### src/rtl/cpu_ctrl.sv
// Two-step (FETCH/EXEC) control unit for a 16-bit instruction, 4-bit ALU datapath.
// Owns the program counter, instruction register and the registered z/c/s flags.
module cpu_ctrl #(
    parameter int PC_W = 10,
    parameter int IW   = 16
) (
    input  logic            clk,
    input  logic            reset,
    input  logic            en,
    input  logic [IW-1:0]   instr,
    input  logic            zero_in,
    input  logic            carry_in,
    input  logic            sign_in,
    output logic [PC_W-1:0] pc,
    output logic [1:0]      alu_op,
    output logic            l,
    output logic [3:0]      ra,
    output logic [3:0]      rb,
    output logic [3:0]      rd,
    output logic [3:0]      imm,
    output logic            sel_imm,
    output logic            we,
    output logic            z,
    output logic            c,
    output logic            s,
    output logic            halt
);

    typedef enum logic [1:0] {
        ST_FETCH = 2'd0,
        ST_EXEC  = 2'd1,
        ST_HALT  = 2'd2
    } state_t;

    state_t          state, state_nxt;
    logic [IW-1:0]   ir;
    logic [PC_W-1:0] pc_nxt;
    logic [PC_W-1:0] pc_inc;
    logic            flags_upd;
    logic            is_alu, is_jmp, is_loadi, is_halt;
    logic            jmp_taken;

    assign is_alu   = ~ir[15];
    assign is_jmp   = (ir[15:14] == 2'b10);
    assign is_loadi = (ir[15:12] == 4'hC);
    assign is_halt  = (ir[15:12] == 4'hF);

    // Field outputs track ir in every state; only we/sel_imm are state-qualified.
    assign l      = ir[14];
    assign alu_op = ir[13:12];
    assign ra     = ir[11:8];
    assign rb     = ir[7:4];
    assign rd     = ir[3:0];
    assign imm    = ir[7:4];
    assign halt   = (state == ST_HALT);

    // Wraps naturally at all-ones because the sum is truncated to PC_W bits.
    assign pc_inc = pc + PC_W'(1);

    // Conditions read the registered flags, i.e. the result of the last ALU op.
    always_comb begin
        case (ir[13:12])
            2'b00:   jmp_taken = 1'b1;
            2'b01:   jmp_taken = z;
            2'b10:   jmp_taken = c;
            default: jmp_taken = s;
        endcase
    end

    // NOTE: every output of this block gets a default first, so no path can infer a latch.
    always_comb begin
        state_nxt = state;
        pc_nxt    = pc;
        flags_upd = 1'b0;
        we        = 1'b0;
        sel_imm   = 1'b0;
        case (state)
            ST_FETCH: state_nxt = ST_EXEC;
            ST_EXEC: begin
                state_nxt = ST_FETCH;
                pc_nxt    = pc_inc;
                if (is_alu) begin
                    we        = en;
                    flags_upd = 1'b1;
                end else if (is_jmp) begin
                    if (jmp_taken) pc_nxt = ir[PC_W-1:0];
                end else if (is_loadi) begin
                    we      = en;
                    sel_imm = 1'b1;
                end else if (is_halt) begin
                    state_nxt = ST_HALT;
                    pc_nxt    = pc;
                end
            end
            ST_HALT: state_nxt = ST_HALT;
            default: state_nxt = ST_FETCH;
        endcase
    end

    // NOTE: ir is a plain register, not a memory, so it is reset with the rest of the state.
    always_ff @(posedge clk or negedge reset) begin
        if (!reset) begin
            state <= ST_FETCH;
            ir    <= '0;
            pc    <= '0;
            z     <= 1'b0;
            c     <= 1'b0;
            s     <= 1'b0;
        end else if (en) begin
            // NOTE: non-blocking updates keep every register sampling pre-edge values.
            state <= state_nxt;
            pc    <= pc_nxt;
            if (state == ST_FETCH) ir <= instr;
            if (flags_upd) begin
                z <= zero_in;
                c <= carry_in;
                s <= sign_in;
            end
        end
    end

endmodule

### config.mk
export PLATFORM = asap7
export DESIGN_NAME = cpu_ctrl
export DESIGN_NICKNAME = d
export VERILOG_FILES = /design/src/rtl/cpu_ctrl.sv
export SDC_FILE = /design/constraint.sdc
export NUM_CORES = 1
export LEC_CHECK = 0
export BUFFER_PORTS_ARGS = -buffer_cell BUFx2_ASAP7_75t_R
export CORE_ASPECT_RATIO = 2
export CORE_MARGIN = 1.5
export CORE_UTILIZATION = 53
export CORNER = WC
export DETAILED_ROUTE_END_ITERATION = 6
export PLACE_DENSITY = 0.86
export SLEW_MARGIN = 0
export SYNTH_ARGS = -nofsm -noshare
export SYNTH_HDL_FRONTEND = slang
export SYNTH_SLANG_ARGS = --single-unit
### constraint.sdc
# times in ps, capacitances in fF
create_clock -name clk -period 513 [get_ports clk]
set_clock_uncertainty 10 [all_clocks]
set_input_delay 0 -clock clk [delete_from_list [all_inputs] [get_ports clk]]
set_output_delay 0 -clock clk [all_outputs]
set_load 5 [all_outputs]
==> out/qor.txt, run 1 <==
worst setup margin: 42.4 ps
sequential share of power: 47.3%
drt first pass iters: 4
Cell Chain, Critical Path: INVx1, AND3x1, AND2x2, AO21x1, BUFx2
Post-DRT Antenna Nets: 0
proportion of layout cells with a drive suffix above 1: 45.5%
f_max: 2120 MHz
Worst Path Arrival: 461 ps
RSZ-0062 raised after global routing: false
Worst Path Required: 503 ps
largest family of logic cells by synthesized area: compound AO/OA/AOI/OAI gates
status: completed
Remaining DRCs: 0
setup TNS: 0 ps
Vias: 2236
post-DP HPWL: 420 um
simple-gate share of the synthesized area: 17.2%
Hold Crit Class: in -> reg
CTS Root Buffer Type: BUFx2
highest cell delay on the worst timing path: 115 ps
I/O Buffers: 56
Critical Path Fanout Max: 9
Net Sw Power: 0.0224 mW
internal power: 0.0661 mW
P_leak: 429 nW
CTS tree: built
H-Tree Depth: 2
synthesized area per cell: 0.126 um2
# setup viols final: 0
DP Worst Slack: 87.0 ps
YS warnings: 1
CP Capture Type: primary output
post-synthesis adder-cell area fraction: 0%
Synth Register Bits: 31
ys flop type: DFFASRHQNx1
hold_sp: en
Area Overhead vs Synth: 39.7%
Clock transition at path regs: 44 ps
Initial Util: 55.0%
CTS Buf Count: 5
worst flop-to-flop path startpoint: pc[0]$_DFFE_PN0P_
MaxCap Viol Count: 0
Min Clock Period, post-route: 471 ps
Worst-Margin Slew: 207 ps
Max-slew headroom: 35.5%
Core ar.: 47.8 um2
cts repair resizes: 0
die area: 103 um2
area leader, netlist: DFFASRHQNx1
top-area cell type share of the netlist area: 44.7%
sequential-to-total area share from yosys stat: 44.7%
largest net degree at the start of global routing: 34
die height: 13.0 um
WL/cell: 1.52 um
complex-gate fraction of the synthesized area: 22.7%
combinational power share: 10.4%
CTS Buffer Depth: 2
first-pass GRT wire length: 1010 um
number of DRC markers in iteration 0: 36
Net Sw Frac: 25.2%
ys async rst share: 100%
Max IR drop VDD: 1.59 mV
antenna diode count: 0
Post-Syn Instances: 209
GPL Wtd Cong: 0.492
Die Wd: 7.98 um
Total GRT Usage: 7.66%
worst setup path class: reg -> out
Via-to-Cell Ratio: 5.53
IO Pins: 57
Tot Pwr: 0.0890 mW
slowest cell on the critical path: DFFASRHQNx1
fin crit share: 91.7%
Clock power frac: 42.3%
synthesized area: 26.3 um2
Routed WL: 614 um
worst skew pair latency: 74 ps
fin nets: 354
GR Overflow Total: 0
FILL cells: 215
CTS sink cnt: 31
Area contributors post-synth: DFFASRHQNx1 45%, AO21x1 12%, BUFx2 9.2%
pwr dens: 2420 mW/mm2
XOR/XNOR share of the synthesized area: 0%
max-slew violations: 0
CP startpoint: state[0]$_DFFE_PN0P_
post-synth cell types: 25
Final Hold Viols: 0
Rows: 36
vias in the first global route: 2234
critical path startpoint category: flop
-- Yosys cell counts, drive strengths merged (5+ instances only) --
cell type  instances
AO21              37
BUF               34
INV               34
DFFASRHQN         31
NOR2              21
OA211              9
AND3               6
AO32               6
AND2               5
OR3                5
-- worst paths after layout --
check	endpoint	slack [ps]	depth (start not counted)
max	we	42	5
min reg2reg	pc[4]$_DFFE_PN0P_	78	1
max in group asynchronous	s$_DFFE_PN0P_	427	4
max reg2reg	pc[9]$_DFFE_PN0P_	76	5
min	state[1]$_DFFE_PN0P_	3	5
min in group asynchronous	ir[5]$_DFFE_PN0P_	11	4
-- final cells by class --
cell class / count / area (um2) / area share [%]
well taps: 72 / 2.10 / 5.72
tie cells: 31 / 1.36 / 3.69
repair buffers: 120 / 8.76 / 23.9
multi-input cells: 109 / 10.5 / 28.6
inverters: 34 / 1.52 / 4.13
flip-flops and latches: 31 / 11.8 / 32.0
clock buffers: 7 / 0.744 / 2.03
-- stage by stage --
step	instance area (um2)	std cells	hold WS [ps]	util (%)
detailed placement	31.4	335	26.6	65.8
finish	36.7	404	3.42	76.9
floorplan	27.6	239	-38.2	-
CTS	36.7	404	0.485	76.9
global route	36.7	404	1.42	76.9
global placement	31.4	335	26.0	65.8
-- cells in the final DEF (no fill, tap or decap) --
| cell type | instances |
|---|---|
| BUFx10 | 1 |
| AOI22x1 | 1 |
| AO221x1 | 2 |
| OR4x1 | 1 |
| DFFASRHQNx1 | 31 |
| OAI21x1 | 2 |
| AND4x1 | 2 |
| AO21x1 | 37 |
| AND3x1 | 6 |
| INVx2 | 2 |
| OA21x2 | 3 |
| OR5x1 | 1 |
| OR3x1 | 5 |
| OR2x2 | 3 |
| NAND2x2 | 1 |
| NOR2x1 | 21 |
| INVx1 | 32 |
| BUFx3 | 1 |
| BUFx2 | 124 |
| NOR3x1 | 1 |
| OR4x2 | 1 |
| AO32x1 | 6 |
| AND2x2 | 5 |
| BUFx8 | 1 |
| NAND2x1 | 2 |
| TIEHIx1 | 31 |
| OA211x2 | 9 |
-- flip-flops by register name, indices dropped and copies added, names as in the netlist --
| name | flops |
|---|---|
| ir | 16 |
| s | 1 |
| c | 1 |
| z | 1 |
| state | 2 |
| pc | 10 |
-- cell families after synthesis --
logic type             after synthesis
AO/OA/AOI/OAI                       60
buffers and inverters               68
flip-flops                          31
AND/OR/NAND/NOR                     49
other                                1
-- critical path, delay by kind of cell (launching register included) --
| family | cells | cell delay, ps |
|---|---|---|
| flops | 1 | 115 |
| simple gates | 2 | 158 |
| compound gates | 1 | 33 |
| buf+inv | 2 | 79 |
-- power groups by stage --
stage	clock network, mW	logic, mW	registers [mW]
floorplan	0	0.00153	0.0435
global placement	0	0.00473	0.0435
detailed placement	0	0.00479	0.0435
CTS	0.0374	0.00903	0.0421
global route	0.0393	0.00988	0.0421
finish	0.0376	0.00927	0.0421
-- metal layers --
metal  GRT usage [%]  wire length [um]  vias up
M5              2.68                31        0
M2              13.8               176     1154
M6                 0                 0        0
M1                 -                 -      880
M3              17.7               348      161
M4              2.50                58       41
M7                 0                 0        -
-- what timing repair did --
action	4_1_cts	5_1_grt
setup endpoints to repair	0	0
setup buffers	0	0
hold buffers	62	0
endpoints found under the hold margin	52	0
No activity file was read; power rests on OpenSTA's default activity.
==> inputs of run 2 (changes only) <==
Settings changed: BUFFER_PORTS_ARGS -buffer_cell BUFx2_ASAP7_75t_R to -buffer_cell BUFx4_ASAP7_75t_R, GPL_ROUTABILITY_DRIVEN from default to 0.
Clock period 513 ps to 523 ps, I/O delays scaled along.
==> run 2 against run 1 <==
Critical path depth did not move. Sequential power is 2% lower. Non-clock buffer count down 8. Sequential share of layout area down 0.95 points. Die area is the same. Core utilization increased by 2.4 points. Critical path type unchanged. Largest cell class unchanged.
==> out/qor.txt, run 2 (same netlist as run 1, synthesis figures left out) <==
Vias: 2263 (+1.2%)
die area: 103 um2 (unchanged)
Total GRT Usage: 7.39% (-0.27 points)
pwr dens: 2420 mW/mm2 (-0.39%)
hold slack: 2.91 ps (-0.511 ps)
vias in the first global route: 2189 (-2.0%)
commonest cells after routing, fill and taps aside: 60 x BUFx2, 56 x BUFx4, 37 x AO21x1
fin nets: 346 (-2.3%)
Post-DRT Antenna Nets: 0 (unchanged)
critical path startpoint category: flop
proportion of layout cells with a drive suffix above 1: 44.3% (-1.2 points)
Critical Path Fanout Max: 9 (unchanged)
Tot Pwr: 0.0914 mW (+2.7%)
worst skew pair latency: 78 ps (+4 ps)
most flop-heavy register: ir
r2r endpoint: pc[9]$_DFFE_PN0P_
Remaining DRCs: 0 (unchanged)
worst setup path class: reg -> out
CTS Buf Count: 5 (unchanged)
hold_sp: sign_in
worst reg-to-reg path cell count: 5 (unchanged)
CTS Buffer Depth: 2 (unchanged)
Worst Path Arrival: 464 ps (+3 ps)
hold path depth: 4 (-1)
GR Overflow Total: 0 (unchanged)
CTS Root Buffer Type: BUFx2
WL/cell: 1.65 um (+8.7%)
CTS hold repair buffers: 46 (-26%)
Min Clock Period, post-route: 474 ps
# setup viols final: 0 (unchanged)
die height: 13.0 um (unchanged)
IO Pins: 57 (unchanged)
MaxCap Viol Count: 0 (unchanged)
P_leak: 470 nW (+9.7%)
Worst Path Required: 513 ps (+10 ps)
Area Overhead vs Synth: 43.9%
Initial Util: 55.0% (unchanged)
Largest regs: ir x16, pc x10, state x2
RSZ-0062 raised after global routing: false
Worst-Margin Slew: 206 ps (-0.262 ps)
setup TNS: 0 ps (unchanged)
number of DRC markers in iteration 0: 61 (+69%)
CTS sink cnt: 31 (unchanged)
Max-slew headroom: 35.5% (+0.082 points)
H-Tree Depth: 2 (unchanged)
Core ar.: 47.8 um2 (unchanged)
Rows: 36 (unchanged)
fin crit share: 90.5%
f_max: 2110 MHz
CTS tree: built
Worst R2R Setup Slack: 77 ps (about the same)
max reg flops: 16 (unchanged)
Hold Crit Class: in -> reg
Max IR drop VDD: 1.28 mV (-20%)
Final Hold Viols: 0 (unchanged)
Routed WL: 656 um (+6.8%)
cts repair resizes: 0 (unchanged)
status: completed
Die Wd: 7.98 um (unchanged)
antenna diode count: 0 (unchanged)
post-DP HPWL: 442 um (+5.3%)
max-slew violations: 0 (unchanged)
commonest non-fill, non-tap cell in the layout: BUFx2
CP Capture Type: primary output
worst flop-to-flop path startpoint: pc[0]$_DFFE_PN0P_
Hold Path End: s$_DFFE_PN0P_
first-pass GRT wire length: 975 um (-3.1%)
largest net degree at the start of global routing: 34 (unchanged)
I/O Buffers: 56 (unchanged)
Clock transition at path regs: 45 ps (about the same)
Post-CTS Setup Bufs: 0 (unchanged)
Via-to-Cell Ratio: 5.70 (+3.0%)
drt first pass iters: 5 (+1)
-- run 2: routing by layer --
metal / routed length (um) / global-route usage (%) / vias up
M1: - / - / 865
M2: 182 / 12.8 / 1188
M3: 382 / 17.4 / 168
M4: 60 / 2.46 / 42
M5: 31 / 2.68 / 0
M6: 0 / 0 / 0
M7: 0 / 0 / -
-- run 2: how the worst max path moves through the flow --
stage                               from                end  slack, ps  cells past startpoint
global placement       pc[0]$_DFFE_PN0P_  pc[9]$_DFFE_PN0P_        102                      5
finish              state[0]$_DFFE_PN0P_                 we         49                      5
global route        state[0]$_DFFE_PN0P_                 we         33                      5
CTS                 state[0]$_DFFE_PN0P_                 we         51                      5
floorplan             ir[13]$_DFFE_PN0P_  pc[1]$_DFFE_PN0P_         77                      7
detailed placement     pc[0]$_DFFE_PN0P_  pc[9]$_DFFE_PN0P_         91                      5
-- run 2: final cells by class --
type,instances,area (um2)
tie,31,1.36
tap,72,2.10
multi-input combinational,109,10.5
fill,189,9.93
timing repair buffer,112,9.81
inverter,34,1.52
clock inverter,1,0.0729
sequential,31,11.8
clock buffer,7,0.744
-- run 2: where the power goes --
part           switching (mW)  internal [mW]
Sequential                  0         0.0412
Combinational         0.00438        0.00660
Clock                  0.0192         0.0195
Total                  0.0236         0.0673
-- run 2: stage by stage --
step                      cell area (um2)  util, %  setup slack [ps]  cells
final                                37.8     79.2              49.4    397
after CTS                            37.3     78.0              51.3    389
after global routing                 37.8     79.2              33.3    397
after detailed placement             33.1     69.3              90.9    335
after floorplan                      27.6        -              76.6    239
after global placement               33.1     69.3               102    335
-- run 2: worst max-delay path, stage by stage, from the launching register on --
cell	delay, ps
DFFASRHQNx1	115
INVx1	38
AND3x1	87
AND2x2	71
AO21x1	33
BUFx4	42
==> inputs of run 3 (changes only) <==
Settings changed: CORE_UTILIZATION 53 to 34, PLACE_DENSITY 0.86 to 0.62, SLEW_MARGIN 0 to default.
==> run 3 against run 2 <==
Routed wire length fell by 7.5%. Sequential cell count did not move. Cell area is 1.2% higher. Sequential power about the same. Combinational power is 4% lower. Total power rose by 2.4%. Non-clock buffer count fell by 2. Clock-buffer cell count unchanged. Critical path depth unchanged. Register-to-register slack improved by 14 ps. Largest power group unchanged. Highest routed layer unchanged.
==> out/qor.txt, run 3 (same netlist as run 1, synthesis figures left out) <==
MaxCap Viol Count: 0 (unchanged)
# setup viols final: 0 (unchanged)
most flop-heavy register: ir
DP Worst Slack: 95.4 ps (+4.55 ps)
Net Sw Frac: 24.9% (-0.91 points)
Routed WL: 607 um (-7.5%)
Net Sw Power: 0.0233 mW (-1.2%)
fin crit share: 90.6% (about the same)
f_max: 2110 MHz (about the same)
I/O Buffers: 56 (unchanged)
Max-slew headroom: 34.4% (-1.1 points)
setup TNS: 0 ps (unchanged)
Initial Util: 35.1% (-20 points)
r2r endpoint: pc[9]$_DFFE_PN0P_
worst setup margin: 49.0 ps (-0.386 ps)
commonest cells after routing, fill and taps aside: 61 x BUFx4, 54 x BUFx2, 37 x AO21x1
CP Capture Type: primary output
Clock transition at path regs: 31 ps (-15 ps)
WL/cell: 1.47 um (-11%)
worst flop-to-flop path startpoint: pc[0]$_DFFE_PN0P_
Worst R2R Setup Slack: 91 ps (+14 ps)
combinational power share: 11.6% (-0.8 points)
Vias: 2128 (-6.0%)
Rows: 45 (+25%)
RSZ-0062 raised after global routing: false
die height: 15.4 um (+19%)
Worst Path Arrival: 464 ps (about the same)
Clock power frac: 44.0% (+1.6 points)
cts repair resizes: 0 (unchanged)
status: completed
antenna diode count: 0 (unchanged)
largest net degree at the start of global routing: 34 (unchanged)
max-slew violations: 0 (unchanged)
sequential share of power: 44.4% (-0.8 points)
pwr dens: 2440 mW/mm2 (+1.2%)
CTS tree: built
Final Hold Viols: 0 (unchanged)
worst setup path class: reg -> out
P_leak: 470 nW (about the same)
Area Overhead vs Synth: 45.6%
Core ar.: 74.8 um2 (+57%)
max reg flops: 16 (unchanged)
critical path startpoint category: flop
Post-DRT Antenna Nets: 0 (unchanged)
FILL cells: 424 (+120%)
proportion of layout cells with a drive suffix above 1: 44.0% (-0.34 points)
fin nets: 344 (-0.58%)
internal power: 0.0698 mW (+3.7%)
first-pass GRT wire length: 1000 um (+2.8%)
Die Wd: 9.22 um (+16%)
Largest regs: ir x16, pc x10, state x2
die area: 142 um2 (+38%)
post-DP HPWL: 464 um (+4.9%)
Worst Path Required: 513 ps (about the same)
Max IR drop VDD: 0.833 mV (-35%)
drt first pass iters: 2 (-3)
CTS Buffer Depth: 2 (unchanged)
CTS Root Buffer Type: BUFx4
Worst-Margin Slew: 210 ps (+3.56 ps)
Remaining DRCs: 0 (unchanged)
worst reg-to-reg path cell count: 5 (unchanged)
commonest non-fill, non-tap cell in the layout: BUFx4
worst skew pair latency: 78 ps (about the same)
Hold Crit Class: in -> async
Min Clock Period, post-route: 474 ps (+0.386 ps)
H-Tree Depth: 2 (unchanged)
number of DRC markers in iteration 0: 20 (-67%)
Total GRT Usage: 5.41% (-2.0 points)
vias in the first global route: 2192 (+0.14%)
GR Overflow Total: 0 (unchanged)
IO Pins: 57 (unchanged)
hold slack: 0.0898 ps (-2.82 ps)
CTS sink cnt: 31 (unchanged)
Critical Path Fanout Max: 9 (unchanged)
Via-to-Cell Ratio: 5.15 (-9.6%)
CTS Buf Count: 5 (unchanged)
## run 3: layout make-up
cell class                      count  area [um2]  share of cell area [%]
Timing Repair Buffer              110        9.67                    25.3
Sequential cell                    31        11.8                    30.7
Tie cell                           31        1.36                    3.54
Inverter                           34        1.52                    3.96
Tap cell                           90        2.62                    6.86
Multi-Input combinational cell    109        10.5                    27.4
Clock inverter                      1      0.0875                   0.229
Clock buffer                        7       0.787                    2.06
## run 3: repair_timing
item,4_1_cts,5_1_grt
hold endpoints to repair,52,7
setup buffers,0,0
hold buffers,45,7
## run 3: per-stage QoR
stage	power [mW]	area (um2)	std cells	util [%]
6_report	0.0936	38.3	413	51.2
5_1_grt	0.0972	38.3	413	51.2
4_1_cts	0.0937	37.8	406	50.5
3_5_place_dp	0.0487	33.6	353	44.9
3_3_place_gp	0.0487	33.6	353	44.9
2_1_floorplan	0.0442	27.6	239	-
## run 3: worst max-delay path by stage
stage	cells after the start	slack [ps]	endpoint	start
3_3_place_gp	5	100	pc[9]$_DFFE_PN0P_	pc[0]$_DFFE_PN0P_
3_5_place_dp	5	95	pc[9]$_DFFE_PN0P_	pc[0]$_DFFE_PN0P_
2_1_floorplan	7	77	pc[1]$_DFFE_PN0P_	ir[13]$_DFFE_PN0P_
5_1_grt	5	29	we	state[0]$_DFFE_PN0P_
6_report	5	49	we	state[0]$_DFFE_PN0P_
4_1_cts	5	47	we	state[0]$_DFFE_PN0P_
## run 3: layer usage
layer  wire [um]  up-vias  global-route usage [%]  part of all wire, %
M2           197     1149                    9.04                   32
M1             -      861                       -                    -
M5            38        0                    3.21                  6.3
M7             0        -                       0                    0
M4            29       39                    1.55                  4.8
M3           342       79                    12.3                   56
M6             0        0                       0                    0
## run 3: worst max-delay path, cell delays in order (launching register included)
cell         delay, ps
DFFASRHQNx1        108
INVx1               39
AND3x1              90
AND2x2              72
AO21x1              33
BUFx4               42
## run 3: power groups by stage
| stage | combinational (mW) | clock [mW] | sequential (mW) |
|---|---|---|---|
| final | 0.0109 | 0.0412 | 0.0415 |
| after global routing | 0.0116 | 0.0442 | 0.0415 |
| after CTS | 0.0102 | 0.0420 | 0.0415 |
| after detailed placement | 0.00608 | 0 | 0.0426 |
| after global placement | 0.00605 | 0 | 0.0426 |
| after floorplan | 0.00150 | 0 | 0.0427 |
